[src/rtl/slow_peripheral_arbiter_if.sv]
`default_nettype none
// ============================================================================
// Module   : slow_peripheral_arbiter_if
// Brief    : Requester and bridge-side Avalon-MM signals of the arbiter.
//            slave = arbiter view, master = requesters plus bridge view.
// Revision : 1.0
// ============================================================================
interface slow_peripheral_arbiter_if #(
   parameter int ADDR_W = 6,
   parameter int DATA_W = 32,
   parameter int BE_W   = 4
);
   logic [ADDR_W-1:0] req0_address;
   logic [BE_W-1:0]   req0_byteenable;
   logic              req0_read;
   logic              req0_write;
   logic [DATA_W-1:0] req0_writedata;
   logic              req0_waitrequest;
   logic [DATA_W-1:0] req0_readdata;
   logic              req0_readdatavalid;

   logic [ADDR_W-1:0] req1_address;
   logic [BE_W-1:0]   req1_byteenable;
   logic              req1_read;
   logic              req1_write;
   logic [DATA_W-1:0] req1_writedata;
   logic              req1_waitrequest;
   logic [DATA_W-1:0] req1_readdata;
   logic              req1_readdatavalid;

   logic [ADDR_W-1:0] bridge_address;
   logic [BE_W-1:0]   bridge_byteenable;
   logic              bridge_read;
   logic              bridge_write;
   logic [DATA_W-1:0] bridge_writedata;
   logic              bridge_waitrequest;
   logic [DATA_W-1:0] bridge_readdata;
   logic              bridge_readdatavalid;

   modport slave (
      input  req0_address, req0_byteenable, req0_read, req0_write, req0_writedata,
      output req0_waitrequest, req0_readdata, req0_readdatavalid,
      input  req1_address, req1_byteenable, req1_read, req1_write, req1_writedata,
      output req1_waitrequest, req1_readdata, req1_readdatavalid,
      output bridge_address, bridge_byteenable, bridge_read, bridge_write, bridge_writedata,
      input  bridge_waitrequest, bridge_readdata, bridge_readdatavalid
   );

   modport master (
      output req0_address, req0_byteenable, req0_read, req0_write, req0_writedata,
      input  req0_waitrequest, req0_readdata, req0_readdatavalid,
      output req1_address, req1_byteenable, req1_read, req1_write, req1_writedata,
      input  req1_waitrequest, req1_readdata, req1_readdatavalid,
      input  bridge_address, bridge_byteenable, bridge_read, bridge_write, bridge_writedata,
      output bridge_waitrequest, bridge_readdata, bridge_readdatavalid
   );
endinterface
`default_nettype wire

[src/rtl/slow_peripheral_arbiter.sv]
`default_nettype none
// ============================================================================
// Module   : slow_peripheral_arbiter
// Brief    : Round-robin sharing of the bridge slave port between two masters,
//            with an in-order read tag FIFO steering readdatavalid back.
// Revision : 1.0
// ============================================================================
module slow_peripheral_arbiter #(
   parameter int ADDR_W      = 6,
   parameter int DATA_W      = 32,
   parameter int BE_W        = 4,
   parameter int MAX_PENDING = 8,
   parameter int PEND_W      = 4
) (
   input  wire logic                clk,
   input  wire logic                reset,
   slow_peripheral_arbiter_if.slave bus,
   output logic [PEND_W-1:0]        pending_count,
   output logic                     err_unexpected_rdv
);
   localparam int                 c_PTR_W = (MAX_PENDING > 1) ? $clog2(MAX_PENDING) : 1;
   localparam logic [0:0]         c_IDLE  = 1'b0;
   localparam logic [0:0]         c_BUSY  = 1'b1;
   localparam logic [PEND_W-1:0]  c_MAX   = PEND_W'(MAX_PENDING);
   localparam logic [c_PTR_W-1:0] c_LAST  = c_PTR_W'(MAX_PENDING - 1);

   logic [0:0]             r_state;
   logic                   r_grant;
   logic                   r_last_grant;
   logic [MAX_PENDING-1:0] r_tag;
   logic [c_PTR_W-1:0]     r_wptr;
   logic [c_PTR_W-1:0]     r_rptr;
   logic [PEND_W-1:0]      r_count;
   logic                   r_err;

   logic [1:0]        w_rd;
   logic [1:0]        w_wr;
   logic [1:0]        w_elig;
   logic              w_busy;
   logic              w_pop;
   logic              w_push;
   logic              w_accept;
   logic              w_rd_room;
   logic              w_g_rd;
   logic              w_g_wr;
   logic              w_head;
   logic              w_grant_nxt;
   logic [ADDR_W-1:0] w_addr;
   logic [BE_W-1:0]   w_be;
   logic [DATA_W-1:0] w_wdata;

   function automatic logic [c_PTR_W-1:0] f_adv(input logic [c_PTR_W-1:0] p);
      return (p == c_LAST) ? '0 : p + c_PTR_W'(1);
   endfunction

   assign w_rd   = {bus.req1_read,  bus.req0_read};
   assign w_wr   = {bus.req1_write, bus.req0_write};
   assign w_busy = (r_state == c_BUSY);
   assign w_pop  = bus.bridge_readdatavalid && (r_count != '0);
   assign w_head = r_tag[r_rptr];

   // A return in this cycle frees a slot early enough to grant a waiting read.
   assign w_rd_room   = (r_count < c_MAX) || w_pop;
   assign w_elig      = w_wr | (w_rd & {2{w_rd_room}});
   assign w_grant_nxt = (w_elig == 2'b11) ? ~r_last_grant : w_elig[1];

   assign w_g_rd   = r_grant ? w_rd[1] : w_rd[0];
   assign w_g_wr   = r_grant ? w_wr[1] : w_wr[0];
   assign w_accept = w_busy && (w_g_rd || w_g_wr) && !bus.bridge_waitrequest;
   assign w_push   = w_accept && w_g_rd && !w_g_wr;

   assign w_addr  = r_grant ? bus.req1_address    : bus.req0_address;
   assign w_be    = r_grant ? bus.req1_byteenable : bus.req0_byteenable;
   assign w_wdata = r_grant ? bus.req1_writedata  : bus.req0_writedata;

   always_ff @(posedge clk or posedge reset) begin
      if (reset) begin
         r_state      <= c_IDLE;
         r_grant      <= 1'b0;
         r_last_grant <= 1'b1;
         r_tag        <= '0;
         r_wptr       <= '0;
         r_rptr       <= '0;
         r_count      <= '0;
         r_err        <= 1'b0;
      end else begin
         case (r_state)
            c_IDLE: begin
               if (|w_elig) begin
                  r_grant <= w_grant_nxt;
                  r_state <= c_BUSY;
               end
            end
            c_BUSY: begin
               if (w_accept) begin
                  r_last_grant <= r_grant;
                  r_state      <= c_IDLE;
               end else if (!(w_g_rd || w_g_wr)) begin
                  r_state <= c_IDLE;
               end
            end
            default: r_state <= c_IDLE;
         endcase

         if (w_push) begin
            r_tag[r_wptr] <= r_grant;
            r_wptr        <= f_adv(r_wptr);
         end
         if (w_pop) begin
            r_rptr <= f_adv(r_rptr);
         end

         if (w_push && !w_pop) begin
            r_count <= r_count + PEND_W'(1);
         end else if (w_pop && !w_push) begin
            r_count <= r_count - PEND_W'(1);
         end

         if (bus.bridge_readdatavalid && (r_count == '0)) begin
            r_err <= 1'b1;
         end
      end
   end

   assign bus.bridge_address    = w_addr;
   assign bus.bridge_byteenable = w_be;
   assign bus.bridge_writedata  = w_wdata;
   assign bus.bridge_read       = w_busy && w_g_rd && !w_g_wr;
   assign bus.bridge_write      = w_busy && w_g_wr;

   assign bus.req0_waitrequest  = (w_busy && !r_grant) ? bus.bridge_waitrequest : 1'b1;
   assign bus.req1_waitrequest  = (w_busy &&  r_grant) ? bus.bridge_waitrequest : 1'b1;

   assign bus.req0_readdata      = bus.bridge_readdata;
   assign bus.req1_readdata      = bus.bridge_readdata;
   assign bus.req0_readdatavalid = w_pop && !w_head;
   assign bus.req1_readdatavalid = w_pop &&  w_head;

   assign pending_count      = r_count;
   assign err_unexpected_rdv = r_err;
endmodule
`default_nettype wire
[src/flat_wrapper.sv]
// flat-port wrapper written by rule: the top's interface ports become plain ports
module slow_peripheral_arbiter_flat 
#(
   parameter int ADDR_W      = 6,
   parameter int DATA_W      = 32,
   parameter int BE_W        = 4,
   parameter int MAX_PENDING = 8,
   parameter int PEND_W      = 4
)
  (clk, reset, pending_count, err_unexpected_rdv, bus_req0_address, bus_req0_byteenable, bus_req0_read, bus_req0_write, bus_req0_writedata, bus_req0_waitrequest, bus_req0_readdata, bus_req0_readdatavalid, bus_req1_address, bus_req1_byteenable, bus_req1_read, bus_req1_write, bus_req1_writedata, bus_req1_waitrequest, bus_req1_readdata, bus_req1_readdatavalid, bus_bridge_address, bus_bridge_byteenable, bus_bridge_read, bus_bridge_write, bus_bridge_writedata, bus_bridge_waitrequest, bus_bridge_readdata, bus_bridge_readdatavalid);
  slow_peripheral_arbiter_if #(.ADDR_W(ADDR_W), .DATA_W(DATA_W), .BE_W(BE_W)) bus_i ();
  input  wire logic clk;
  input  wire logic reset;
  output logic [PEND_W-1:0] pending_count;
  output logic err_unexpected_rdv;
  input wire logic [$bits(bus_i.req0_address)-1:0] bus_req0_address;
  input wire logic [$bits(bus_i.req0_byteenable)-1:0] bus_req0_byteenable;
  input wire logic [$bits(bus_i.req0_read)-1:0] bus_req0_read;
  input wire logic [$bits(bus_i.req0_write)-1:0] bus_req0_write;
  input wire logic [$bits(bus_i.req0_writedata)-1:0] bus_req0_writedata;
  output wire logic [$bits(bus_i.req0_waitrequest)-1:0] bus_req0_waitrequest;
  output wire logic [$bits(bus_i.req0_readdata)-1:0] bus_req0_readdata;
  output wire logic [$bits(bus_i.req0_readdatavalid)-1:0] bus_req0_readdatavalid;
  input wire logic [$bits(bus_i.req1_address)-1:0] bus_req1_address;
  input wire logic [$bits(bus_i.req1_byteenable)-1:0] bus_req1_byteenable;
  input wire logic [$bits(bus_i.req1_read)-1:0] bus_req1_read;
  input wire logic [$bits(bus_i.req1_write)-1:0] bus_req1_write;
  input wire logic [$bits(bus_i.req1_writedata)-1:0] bus_req1_writedata;
  output wire logic [$bits(bus_i.req1_waitrequest)-1:0] bus_req1_waitrequest;
  output wire logic [$bits(bus_i.req1_readdata)-1:0] bus_req1_readdata;
  output wire logic [$bits(bus_i.req1_readdatavalid)-1:0] bus_req1_readdatavalid;
  output wire logic [$bits(bus_i.bridge_address)-1:0] bus_bridge_address;
  output wire logic [$bits(bus_i.bridge_byteenable)-1:0] bus_bridge_byteenable;
  output wire logic [$bits(bus_i.bridge_read)-1:0] bus_bridge_read;
  output wire logic [$bits(bus_i.bridge_write)-1:0] bus_bridge_write;
  output wire logic [$bits(bus_i.bridge_writedata)-1:0] bus_bridge_writedata;
  input wire logic [$bits(bus_i.bridge_waitrequest)-1:0] bus_bridge_waitrequest;
  input wire logic [$bits(bus_i.bridge_readdata)-1:0] bus_bridge_readdata;
  input wire logic [$bits(bus_i.bridge_readdatavalid)-1:0] bus_bridge_readdatavalid;
  assign bus_i.req0_address = bus_req0_address;
  assign bus_i.req0_byteenable = bus_req0_byteenable;
  assign bus_i.req0_read = bus_req0_read;
  assign bus_i.req0_write = bus_req0_write;
  assign bus_i.req0_writedata = bus_req0_writedata;
  assign bus_req0_waitrequest = bus_i.req0_waitrequest;
  assign bus_req0_readdata = bus_i.req0_readdata;
  assign bus_req0_readdatavalid = bus_i.req0_readdatavalid;
  assign bus_i.req1_address = bus_req1_address;
  assign bus_i.req1_byteenable = bus_req1_byteenable;
  assign bus_i.req1_read = bus_req1_read;
  assign bus_i.req1_write = bus_req1_write;
  assign bus_i.req1_writedata = bus_req1_writedata;
  assign bus_req1_waitrequest = bus_i.req1_waitrequest;
  assign bus_req1_readdata = bus_i.req1_readdata;
  assign bus_req1_readdatavalid = bus_i.req1_readdatavalid;
  assign bus_bridge_address = bus_i.bridge_address;
  assign bus_bridge_byteenable = bus_i.bridge_byteenable;
  assign bus_bridge_read = bus_i.bridge_read;
  assign bus_bridge_write = bus_i.bridge_write;
  assign bus_bridge_writedata = bus_i.bridge_writedata;
  assign bus_i.bridge_waitrequest = bus_bridge_waitrequest;
  assign bus_i.bridge_readdata = bus_bridge_readdata;
  assign bus_i.bridge_readdatavalid = bus_bridge_readdatavalid;
  slow_peripheral_arbiter #(.ADDR_W(ADDR_W), .DATA_W(DATA_W), .BE_W(BE_W), .MAX_PENDING(MAX_PENDING), .PEND_W(PEND_W)) u_core (.clk(clk), .reset(reset), .bus(bus_i), .pending_count(pending_count), .err_unexpected_rdv(err_unexpected_rdv));
endmodule
[config.mk]
export PLATFORM = asap7
export DESIGN_NAME = slow_peripheral_arbiter_flat
export DESIGN_NICKNAME = d
export VERILOG_FILES = /design/src/rtl/slow_peripheral_arbiter_if.sv /design/src/rtl/slow_peripheral_arbiter.sv /design/src/flat_wrapper.sv
export SDC_FILE = /design/constraint.sdc
export NUM_CORES = 1
export LEC_CHECK = 0
export BUFFER_PORTS_ARGS = -buffer_cell BUFx2_ASAP7_75t_R
export CORE_UTILIZATION = 39
export CORNER = TC
export DETAILED_ROUTE_END_ITERATION = 10
export PLACE_DENSITY = 0.8
export SYNTH_ARGS = -nofsm -noshare
export SYNTH_HDL_FRONTEND = slang
export SYNTH_SLANG_ARGS = --single-unit
[constraint.sdc]
# times in ps, capacitances in fF
create_clock -name clk -period 340 [get_ports clk]
set_input_delay 68 -clock clk [delete_from_list [all_inputs] [get_ports clk]]
set_output_delay 68 -clock clk [all_outputs]
set_load 2 [all_outputs]
==> impl_metrics.xml, run 1 <==
<?xml version="1.0" encoding="UTF-8"?>
<metrics>
  <group name="detailed_routing">
    <metric name="post_drt_wl_per_cell" unit="µm">1.73</metric>
    <metric name="detail_route.iter0.violations" unit="">35</metric>
    <metric name="drc" unit="">0</metric>
    <metric name="total_wirelength" unit="µm">808</metric>
    <metric name="detail_route.vias_per_cell" unit="">6.03</metric>
    <metric name="postRouteAntennaNets" unit="">0</metric>
    <metric name="first_pass_iters" unit="">4</metric>
    <metric name="detailroute.via_count" unit="">2811</metric>
  </group>
  <group name="sta">
    <metric name="max_fclk" unit="GHz">3.01</metric>
    <metric name="post-route-min-period" unit="ps">332</metric>
    <metric name="fin_crit_sh" unit="">0.977</metric>
    <metric name="final_clock_skew" unit="ps">4.17</metric>
    <metric name="setup_ws_final" unit="ps">7.86</metric>
    <metric name="final.setup.tns" unit="ps">0</metric>
    <metric name="worst_pin_slew" unit="ps">77.8</metric>
    <metric name="worst_slew_margin_rel" unit="">0.757</metric>
    <metric name="finalMaxSlewViolations" unit="">0</metric>
    <metric name="timing.final.hold_violations" unit="">0</metric>
    <metric name="grt_setup_unrepaired" unit="">yes</metric>
    <metric name="setup_violations" unit="">0</metric>
    <metric name="holdWs" unit="ps">25.4</metric>
  </group>
  <group name="clocking">
    <metric name="clkTransAtPathRegs" unit="ps">41</metric>
    <metric name="htree_num_levels" unit="">1</metric>
    <metric name="cts_root_buffer" unit="">BUFx2</metric>
    <metric name="clock_path_buffers" unit="">2</metric>
    <metric name="cts_made_buffers" unit="">3</metric>
    <metric name="tritoncts" unit="">built</metric>
    <metric name="clk_latency" unit="ps">49</metric>
    <metric name="ctsHoldBuffers" unit="">0</metric>
    <metric name="cts.sinks" unit="">22</metric>
  </group>
  <group name="cells_and_area">
    <metric name="most_frequent_standard_cell_in_the_layout_excluding_fill_and_tap_cells" unit="">BUFx2</metric>
    <metric name="most-common-layout-cells" unit="">146 x BUFx2, 49 x AO21x1, 47 x AND2x2</metric>
    <metric name="area.growth.synth_to_final" unit="%">28.4</metric>
    <metric name="layout_nets" unit="">526</metric>
    <metric name="final_cell_count_no_fill" unit="">466</metric>
    <metric name="num_antenna_cells" unit="">0</metric>
    <metric name="share_of_layout_cells_above_drive_strength_1" unit="">0.573</metric>
    <metric name="design_area" unit="µm²">40.9</metric>
  </group>
  <group name="synth">
    <metric name="syn_inst" unit="">299</metric>
    <metric name="synth_area_per_cell" unit="µm²">0.107</metric>
    <metric name="synthDistinctLibCells" unit="">24</metric>
    <metric name="syn_area" unit="µm²">31.9</metric>
    <metric name="yosys_warnings" unit="">1</metric>
    <metric name="ys_ff_latch" unit="">22</metric>
    <metric name="synth-seq-area-share" unit="">0.262</metric>
  </group>
  <group name="critical_path">
    <metric name="cp_data_required_time" unit="ps">272</metric>
    <metric name="crit_path_cell_trace" unit="">BUFx4, AND2x2, AO21x1, BUFx2</metric>
    <metric name="crit_arrival" unit="ps">264</metric>
    <metric name="crit_path_start_kind" unit="">register</metric>
    <metric name="critical-path-max-stage-delay" unit="ps">84</metric>
    <metric name="timing.critical_path.to_type" unit="">output port</metric>
    <metric name="cpMaxStageDelayCell" unit="">DFFASRHQNx1</metric>
    <metric name="worstPathMaxFanout" unit="">25</metric>
    <metric name="worst-setup-path-type" unit="">register to output port</metric>
  </group>
  <group name="power">
    <metric name="power.density" unit="mW/mm²">17200</metric>
    <metric name="leakage_power" unit="nW">31.1</metric>
    <metric name="vdd_ir_drop_max" unit="V">0.00382</metric>
  </group>
  <group name="job">
    <metric name="timing.max_cap.violations" unit="">0</metric>
  </group>
  <group name="placement">
    <metric name="routabilityCongestion" unit="">0.549</metric>
    <metric name="placed_cells" unit="">458</metric>
    <metric name="port_buffers" unit="">144</metric>
    <metric name="place_area" unit="µm²">40.0</metric>
    <metric name="hpwl" unit="µm">680</metric>
    <metric name="place_ws" unit="ps">38.6</metric>
  </group>
  <group name="grt">
    <metric name="first_global_vias" unit="">2744</metric>
    <metric name="grt_overflow" unit="">0</metric>
    <metric name="gr-usage-all-layers" unit="">0.0771</metric>
    <metric name="maximum_number_of_pins_on_one_net_before_global_route_repair" unit="">51</metric>
    <metric name="grt_first_pass_wirelength" unit="µm">1230</metric>
  </group>
  <group name="floorplan">
    <metric name="die_height" unit="µm">11.0</metric>
    <metric name="placement_rows" unit="">33</metric>
    <metric name="die_area" unit="µm²">122</metric>
    <metric name="initial_cell_density_of_the_core" unit="">0.399</metric>
    <metric name="design.core.area" unit="µm²">79.9</metric>
    <metric name="chipWidth" unit="µm">11.0</metric>
    <metric name="ios" unit="">241</metric>
  </group>
  <group name="worst_hold_path">
    <metric name="worstHoldPathType" unit="">input port to asynchronous set/reset pin</metric>
  </group>
  <group name="status">
    <metric name="outcome" unit="">completed</metric>
  </group>
</metrics>
-- critical path, delay by kind of cell, from the launching register on --
kind / cells / cell delay, ps
DFF: 1 / 84
and+or+nand+nor: 1 / 30
AOI/OAI and AO/OA: 1 / 21
buffers and inverters: 2 / 77
-- metal layers --
metal / GRT usage / routed length [µm] / up-vias
M2: 0.135 / 237 / 1354
M6: 0.00836 / 8 / 0
M5: 0.0348 / 86 / 24
M1: - / - / 1078
M7: 0 / 0 / -
M3: 0.144 / 347 / 207
M4: 0.0631 / 127 / 148
-- synthesized netlist by cell type --
cell,n,area share
OA21x2,6,0.019
OAI21x1,2,0.0073
OR3x2,1,0.0032
DFFASRHQNx1,22,0.26
OR4x1,2,0.0064
AND3x1,8,0.022
BUFx2,76,0.17
FAx1,1,0.0064
AND2x2,48,0.13
AOI21x1,7,0.026
NAND2x1,13,0.036
BUFx6f,1,0.0046
AO21x1,49,0.13
AND4x1,2,0.0064
INVx1,22,0.030
OA211x2,4,0.015
INVx3,1,0.0023
OR3x1,10,0.027
NOR2x1,9,0.025
OR2x2,3,0.0082
TIEHIx1,1,0.0014
XNOR2x2,8,0.040
AO32x1,2,0.0073
XOR2x2,1,0.0050
-- logic make-up (layout without fill, tap and decap cells) --
group	after synthesis	after routing	share of synthesized area
XOR/XNOR	9	9	0.0453
flip-flops	22	22	0.262
buffers and inverters	100	180	0.211
AO/OA/AOI/OAI	70	70	0.209
other	1	22	0.00137
adder cells (fa/ha/maj)	1	1	0.00640
AND/OR/NAND/NOR	96	96	0.266
-- timing repair --
item	CTS	global route
endpoints found under the setup margin	45	25
setup buffers	2	1
gates resized for setup	3	9
gates cloned	0	1
-- path summary, 6_finish.rpt --
path | endpoint | depth (start not counted) | slack [ps] | from
setup / recovery | bus_bridge_writedata[1] | 4 | 8 | u_core.r_grant
hold / removal | u_core.pending_count[2] | 2 | 25 | reset
setup reg to reg | u_core.pending_count[2] | 8 | 33 | u_core.pending_count[1]
hold reg to reg | u_core.err_unexpected_rdv | 1 | 54 | u_core.err_unexpected_rdv
max in group asynchronous | u_core.r_wptr[0] | 3 | 241 | reset
min in group clk | u_core.r_state | 2 | 37 | bus_bridge_waitrequest
-- sequential cells by signal (all words and copies together), names as in the netlist --
| name | flops |
|---|---|
| u_core.err_unexpected_rdv | 1 |
| u_core.pending_count | 4 |
| u_core.r_grant | 1 |
| u_core.r_last_grant | 1 |
| u_core.r_rptr | 3 |
| u_core.r_state | 1 |
| u_core.r_tag | 8 |
| u_core.r_wptr | 3 |
-- power breakdown --
part	total (mW)	internal (mW)	switching (mW)
clock	0.0355	0.0104	0.0251
combinational	0.503	0.269	0.234
sequential	0.166	0.129	0.0376
total	0.705	0.408	0.297
-- final cells by class --
type / count / area, µm²
Timing Repair Buffer: 153 / 11.5
Sequential cell: 22 / 8.34
Tie cell: 22 / 0.962
Inverter: 23 / 1.04
Clock buffer: 3 / 0.219
Clock inverter: 1 / 0.0729
Multi-Input combinational cell: 176 / 16.8
Tap cell: 66 / 1.92
Fill cell: 420 / 38.9
-- stage by stage --
step	total power, mW	utilization
floorplan	0.546	-
global placement	0.648	0.500
detailed placement	0.653	0.500
CTS	0.696	0.507
global route	0.736	0.512
finish	0.705	0.512
(Power assumes the default switching activity.)
==> inputs of run 2 (changes only) <==
MAX_ROUTING_LAYER = M5   (was not set)
REMOVE_ABC_BUFFERS = 1   (was not set)
SETUP_SLACK_MARGIN = 10.0   (was not set)
==> impl_metrics.xml, run 2 (synthesis results as in run 1) <==
<?xml version="1.0" encoding="UTF-8"?>
<metrics>
  <group name="sta">
    <metric name="finalMaxSlewViolations" unit="">0</metric>
    <metric name="timing.final.hold_violations" unit="">0</metric>
    <metric name="holdWs" unit="ps">38.0</metric>
    <metric name="final_clock_skew" unit="ps">4.82</metric>
    <metric name="worst_slew_margin_rel" unit="">0.603</metric>
    <metric name="grt_setup_unrepaired" unit="">yes</metric>
    <metric name="worst_pin_slew" unit="ps">127</metric>
    <metric name="max_fclk" unit="GHz">3.02</metric>
    <metric name="post-route-min-period" unit="ps">331</metric>
    <metric name="setup_violations" unit="">0</metric>
    <metric name="fin_crit_sh" unit="">0.974</metric>
  </group>
  <group name="grt">
    <metric name="grt_first_pass_wirelength" unit="µm">1470</metric>
    <metric name="maximum_number_of_pins_on_one_net_before_global_route_repair" unit="">51</metric>
    <metric name="first_global_vias" unit="">2922</metric>
    <metric name="gr-usage-all-layers" unit="">0.128</metric>
    <metric name="grt_overflow" unit="">0</metric>
  </group>
  <group name="detailed_routing">
    <metric name="first_pass_iters" unit="">3</metric>
    <metric name="postRouteAntennaNets" unit="">0</metric>
    <metric name="detail_route.iter0.violations" unit="">47</metric>
    <metric name="post_drt_wl_per_cell" unit="µm">2.23</metric>
    <metric name="drc" unit="">0</metric>
    <metric name="wl_m4" unit="µm">279</metric>
    <metric name="dr_wl_m3" unit="µm">327</metric>
    <metric name="detail_route.vias_per_cell" unit="">6.14</metric>
    <metric name="drt-m2-wl" unit="µm">355</metric>
    <metric name="total_wirelength" unit="µm">1050</metric>
    <metric name="detailroute.via_count" unit="">2881</metric>
    <metric name="highest-signal-layer" unit="">M5</metric>
  </group>
  <group name="floorplan">
    <metric name="initial_cell_density_of_the_core" unit="">0.399</metric>
    <metric name="chipWidth" unit="µm">11.0</metric>
    <metric name="ios" unit="">241</metric>
    <metric name="die_area" unit="µm²">122</metric>
    <metric name="design.core.area" unit="µm²">79.9</metric>
    <metric name="placement_rows" unit="">33</metric>
    <metric name="die_height" unit="µm">11.0</metric>
  </group>
  <group name="placement">
    <metric name="routabilityCongestion" unit="">0.642</metric>
    <metric name="port_buffers" unit="">144</metric>
    <metric name="hpwl" unit="µm">901</metric>
  </group>
  <group name="power">
    <metric name="leakage_power" unit="nW">31.7</metric>
    <metric name="switchingPower" unit="mW">0.302</metric>
    <metric name="power_report.internal_total" unit="mW">0.422</metric>
    <metric name="power.clock.fraction" unit="">0.047</metric>
    <metric name="power.density" unit="mW/mm²">17500</metric>
    <metric name="vdd_ir_drop_max" unit="V">0.00401</metric>
    <metric name="sw_frac_of_total" unit="">0.417</metric>
    <metric name="comb_power_share" unit="">0.726</metric>
    <metric name="power.sequential.fraction" unit="">0.227</metric>
  </group>
  <group name="critical_path">
    <metric name="worst-setup-path-type" unit="">register to output port</metric>
    <metric name="crit_arrival" unit="ps">263</metric>
    <metric name="worstPathMaxFanout" unit="">5</metric>
    <metric name="timing.critical_path.to_type" unit="">output port</metric>
    <metric name="crit_path_start_kind" unit="">register</metric>
    <metric name="cp_data_required_time" unit="ps">272</metric>
  </group>
  <group name="clocking">
    <metric name="clkTransAtPathRegs" unit="ps">39</metric>
    <metric name="cts_root_buffer" unit="">BUFx2</metric>
    <metric name="clock_path_buffers" unit="">2</metric>
    <metric name="cts_made_buffers" unit="">3</metric>
    <metric name="tritoncts" unit="">built</metric>
    <metric name="clk_latency" unit="ps">48</metric>
    <metric name="htree_num_levels" unit="">1</metric>
    <metric name="ctsHoldBuffers" unit="">0</metric>
    <metric name="cts.sinks" unit="">22</metric>
  </group>
  <group name="cells_and_area">
    <metric name="share_of_layout_cells_above_drive_strength_1" unit="">0.576</metric>
    <metric name="most_frequent_standard_cell_in_the_layout_excluding_fill_and_tap_cells" unit="">BUFx2</metric>
    <metric name="layout.area.seq" unit="µm²">8.34</metric>
    <metric name="num_antenna_cells" unit="">0</metric>
    <metric name="regMostFlops" unit="">u_core.r_tag</metric>
    <metric name="fillerInstances" unit="">400</metric>
    <metric name="fin_util" unit="">0.518</metric>
    <metric name="layout_nets" unit="">529</metric>
    <metric name="multi_input_comb_area" unit="µm²">16.8</metric>
    <metric name="most-common-layout-cells" unit="">146 x BUFx2, 49 x AO21x1, 48 x AND2x2</metric>
    <metric name="area.growth.synth_to_final" unit="%">29.7</metric>
    <metric name="largest_reg_flops" unit="">8</metric>
  </group>
  <group name="job">
    <metric name="timing.max_cap.violations" unit="">0</metric>
  </group>
  <group name="status">
    <metric name="outcome" unit="">completed</metric>
  </group>
  <group name="worst_hold_path">
    <metric name="worstHoldPathType" unit="">input port to register</metric>
  </group>
</metrics>
run 2: changes by cell type in the layout (fill, tap and decap cells not counted), sizes merged:
| cell | change |
|---|---|
| BUF | +3 |
run 2: power by group through the flow:
| stage | logic [mW] | clock network, mW | registers (mW) |
|---|---|---|---|
| after floorplan | 0.320 | 0 | 0.189 |
| after global placement | 0.482 | 0 | 0.171 |
| after detailed placement | 0.486 | 0 | 0.172 |
| after CTS | 0.513 | 0.0349 | 0.165 |
| after global routing | 0.546 | 0.0368 | 0.167 |
| final | 0.525 | 0.0342 | 0.164 |
run 2: area by class of cell:
cell class / count / area share
Clock buffer: 3 / 0.00529
Clock inverter: 1 / 0.00176
Inverter: 23 / 0.0250
Multi-Input combinational cell: 176 / 0.406
Sequential cell: 22 / 0.202
Tap cell: 66 / 0.0465
Tie cell: 22 / 0.0233
Timing Repair Buffer: 156 / 0.291
run 2: path summary, 6_finish.rpt:
path,startpoint,to,slack (ps),cells after the start
max,u_core.r_rptr[0],bus_req1_readdatavalid,9,5
min,bus_bridge_waitrequest,u_core.r_state,38,2
max reg2reg,u_core.r_grant,u_core.pending_count[2],26,9
min reg2reg,u_core.err_unexpected_rdv,u_core.err_unexpected_rdv,54,1
max in group asynchronous,reset,u_core.r_tag[2],221,3
min in group asynchronous,reset,u_core.err_unexpected_rdv,42,2
run 2: metrics by stage:
stage | cells | setup TNS (ps) | worst slack [ps] | instance area [µm²] | total power, mW
final | 469 | 0 | 8.74 | 41.3 | 0.723
after floorplan | 243 | -3511 | -171 | 27.1 | 0.508
after global placement | 460 | 0 | 43.2 | 40.1 | 0.653
after global routing | 469 | 0 | 0.366 | 41.3 | 0.750
after CTS | 468 | 0 | 6.26 | 41.0 | 0.713
after detailed placement | 460 | 0 | 39.7 | 40.1 | 0.658
run 2: worst max-delay path, stage by stage (launching register included):
cell	delay [ps]
DFFASRHQNx1	71
BUFx2	33
OA211x2	34
OR3x1	35
AND3x1	22
BUFx3	19
run 2: routing by layer:
metal	GRT usage	up-vias
M4	0.137	161
M6	-	0
M2	0.199	1378
M5	0.0355	0
M1	-	1084
M7	-	-
M3	0.129	258
run 2: repair_timing:
item | CTS | global route
resized for setup | 10 | 5
setup endpoints to repair | 46 | 29
cloned | 2 | 0
pin swaps | 2 | 0
setup buffers | 2 | 1
==> inputs of run 3 (changes only) <==
clock period = 330 ps   (was 340 ps; I/O delays follow)
==> impl_metrics.xml, run 3 (synthesis results as in run 1) <==
<?xml version="1.0" encoding="UTF-8"?>
<metrics>
  <group name="status">
    <metric name="outcome" unit="">completed</metric>
  </group>
  <group name="critical_path">
    <metric name="worstPathMaxFanout" unit="">9</metric>
    <metric name="worst-setup-path-type" unit="">register to output port</metric>
    <metric name="reg2reg_to" unit="">u_core.pending_count[2]</metric>
    <metric name="timing.critical_path.to_type" unit="">output port</metric>
    <metric name="critical_path.top_delay_family" unit="">flip-flops</metric>
    <metric name="regToRegSetupSlack" unit="ps">25</metric>
    <metric name="crit_arrival" unit="ps">257</metric>
    <metric name="cp_data_required_time" unit="ps">264</metric>
    <metric name="cpMaxStageDelayCell" unit="">DFFASRHQNx1</metric>
    <metric name="crit_path_cell_trace" unit="">BUFx6f, NAND2x1, OA211x2, OR3x1, AND3x1, BUFx3</metric>
    <metric name="worstRegToRegCells" unit="">10</metric>
    <metric name="crit_path_start_kind" unit="">register</metric>
    <metric name="critical-path-max-stage-delay" unit="ps">66</metric>
    <metric name="worst_path_buffer_plus_inverter_count" unit="">2</metric>
    <metric name="critical_path.reg2reg.startpoint" unit="">u_core.r_grant</metric>
  </group>
  <group name="placement">
    <metric name="place_area" unit="µm²">40.3</metric>
    <metric name="place_ws" unit="ps">33.6</metric>
    <metric name="port_buffers" unit="">144</metric>
    <metric name="hpwl" unit="µm">891</metric>
    <metric name="routabilityCongestion" unit="">0.649</metric>
  </group>
  <group name="sta">
    <metric name="setup_violations" unit="">0</metric>
    <metric name="final_clock_skew" unit="ps">5.27</metric>
    <metric name="max_fclk" unit="GHz">3.09</metric>
    <metric name="finalMaxSlewViolations" unit="">0</metric>
    <metric name="grt_setup_unrepaired" unit="">yes</metric>
    <metric name="final.setup.tns" unit="ps">0</metric>
    <metric name="post-route-min-period" unit="ps">323</metric>
    <metric name="holdWs" unit="ps">37.0</metric>
    <metric name="worst_slew_margin_rel" unit="">0.627</metric>
    <metric name="worst_pin_slew" unit="ps">119</metric>
    <metric name="setup_ws_final" unit="ps">6.71</metric>
    <metric name="fin_crit_sh" unit="">0.980</metric>
    <metric name="timing.final.hold_violations" unit="">0</metric>
  </group>
  <group name="detailed_routing">
    <metric name="detail_route.vias_per_cell" unit="">6.24</metric>
    <metric name="postRouteAntennaNets" unit="">0</metric>
    <metric name="first_pass_iters" unit="">4</metric>
    <metric name="post_drt_wl_per_cell" unit="µm">2.21</metric>
    <metric name="detailroute.via_count" unit="">2937</metric>
    <metric name="detail_route.iter0.violations" unit="">22</metric>
    <metric name="drc" unit="">0</metric>
    <metric name="total_wirelength" unit="µm">1040</metric>
  </group>
  <group name="cells_and_area">
    <metric name="area.growth.synth_to_final" unit="%">31.5</metric>
    <metric name="most-common-layout-cells" unit="">144 x BUFx2, 49 x AO21x1, 47 x AND2x2</metric>
    <metric name="share_of_layout_cells_above_drive_strength_1" unit="">0.578</metric>
    <metric name="regMostFlops" unit="">u_core.r_tag</metric>
    <metric name="layout_nets" unit="">531</metric>
    <metric name="largest_reg_flops" unit="">8</metric>
    <metric name="design_area" unit="µm²">41.9</metric>
    <metric name="most_frequent_standard_cell_in_the_layout_excluding_fill_and_tap_cells" unit="">BUFx2</metric>
    <metric name="num_antenna_cells" unit="">0</metric>
  </group>
  <group name="grt">
    <metric name="grt.busiest_layer" unit="">M2</metric>
    <metric name="maximum_number_of_pins_on_one_net_before_global_route_repair" unit="">51</metric>
    <metric name="grtUsagem3" unit="">0.135</metric>
    <metric name="grt_overflow" unit="">0</metric>
    <metric name="groute.layer.m2.usage" unit="">0.189</metric>
    <metric name="first_global_vias" unit="">3010</metric>
    <metric name="globalRoutem4Util" unit="">0.146</metric>
    <metric name="gr-usage-all-layers" unit="">0.130</metric>
    <metric name="grt_first_pass_wirelength" unit="µm">1500</metric>
  </group>
  <group name="power">
    <metric name="sw_frac_of_total" unit="">0.411</metric>
    <metric name="vdd_ir_drop_max" unit="V">0.00417</metric>
    <metric name="power.sequential.fraction" unit="">0.215</metric>
    <metric name="leakage_power" unit="nW">32.6</metric>
    <metric name="comb_power_share" unit="">0.739</metric>
    <metric name="finalPower" unit="mW">0.763</metric>
    <metric name="switchingPower" unit="mW">0.314</metric>
    <metric name="power.clock.fraction" unit="">0.046</metric>
    <metric name="power.density" unit="mW/mm²">18200</metric>
    <metric name="power_report.internal_total" unit="mW">0.449</metric>
  </group>
  <group name="floorplan">
    <metric name="placement_rows" unit="">33</metric>
    <metric name="die_height" unit="µm">11.0</metric>
    <metric name="design.core.area" unit="µm²">79.9</metric>
    <metric name="ios" unit="">241</metric>
    <metric name="chipWidth" unit="µm">11.0</metric>
    <metric name="initial_cell_density_of_the_core" unit="">0.399</metric>
    <metric name="die_area" unit="µm²">122</metric>
  </group>
  <group name="clocking">
    <metric name="clock_path_buffers" unit="">2</metric>
    <metric name="clkTransAtPathRegs" unit="ps">39</metric>
    <metric name="cts.sinks" unit="">22</metric>
    <metric name="tritoncts" unit="">built</metric>
    <metric name="cts_made_buffers" unit="">3</metric>
    <metric name="cts_root_buffer" unit="">BUFx2</metric>
    <metric name="htree_num_levels" unit="">1</metric>
    <metric name="clk_latency" unit="ps">49</metric>
  </group>
  <group name="worst_hold_path">
    <metric name="hold-path-endpoint" unit="">u_core.r_state</metric>
    <metric name="worstHoldPathType" unit="">input port to register</metric>
    <metric name="number_of_instances_on_the_worst_hold_path" unit="">2</metric>
    <metric name="timing.hold.worst.start" unit="">bus_bridge_waitrequest</metric>
  </group>
  <group name="job">
    <metric name="timing.max_cap.violations" unit="">0</metric>
  </group>
</metrics>
[run 3: what timing repair did]
| action | in CTS | in global routing |
|---|---|---|
| pin swaps | 4 | 4 |
| gates cloned | 2 | 1 |
| setup endpoints to repair | 46 | 44 |
| setup buffers | 3 | 0 |
| gates resized for setup | 7 | 12 |
| hold buffers | 0 | 0 |
[run 3: area by class of cell]
type	instances	area, µm²
Clock buffer	3	0.219
Sequential cell	22	8.34
Timing Repair Buffer	158	12.5
Fill cell	409	38.0
Inverter	23	1.04
Tie cell	22	0.962
Multi-Input combinational cell	176	16.8
Clock inverter	1	0.0729
Tap cell	66	1.92
[run 3: power by group through the flow]
stage	Combinational [mW]	Clock [mW]	Sequential (mW)
floorplan	0.330	0	0.194
CTS	0.543	0.0364	0.164
finish	0.564	0.0353	0.164
detailed placement	0.509	0	0.173
global route	0.590	0.0386	0.167
global placement	0.505	0	0.172
[run 3: how the worst max path moves through the flow]
stage / from / endpoint / slack (ps) / depth (start not counted)
2_1_floorplan: u_core.r_grant / u_core.pending_count[2] / -181 / 9
3_3_place_gp: bus_req0_read / u_core.pending_count[2] / 37 / 10
3_5_place_dp: bus_req0_read / u_core.pending_count[2] / 34 / 10
4_1_cts: u_core.r_rptr[0] / bus_req1_readdatavalid / 5 / 6
5_1_grt: u_core.r_rptr[0] / bus_req1_readdatavalid / -3 / 6
6_report: u_core.r_rptr[0] / bus_req1_readdatavalid / 7 / 6
[run 3: per-layer routing]
layer	vias up	routed length (µm)
M3	282	318
M2	1403	329
M6	0	0
M4	164	307
M1	1088	-
M7	-	0
M5	0	88
[run 3: stage by stage]
stage                     utilization  instances
after floorplan                     -        243
after global placement          0.504        461
after detailed placement        0.504        461
after CTS                       0.516        470
after global routing            0.525        471
final                           0.525        471
[run 3: worst register-to-register path, stage delays in order (launching register included)]
cell         delay [ps]
DFFASRHQNx1          70
BUFx3                25
INVx3                 9
OR3x1                33
AO21x1               29
NOR2x1               18
FAx1                 24
INVx1                13
AND3x1               26
NOR2x1               13
XNOR2x2              29
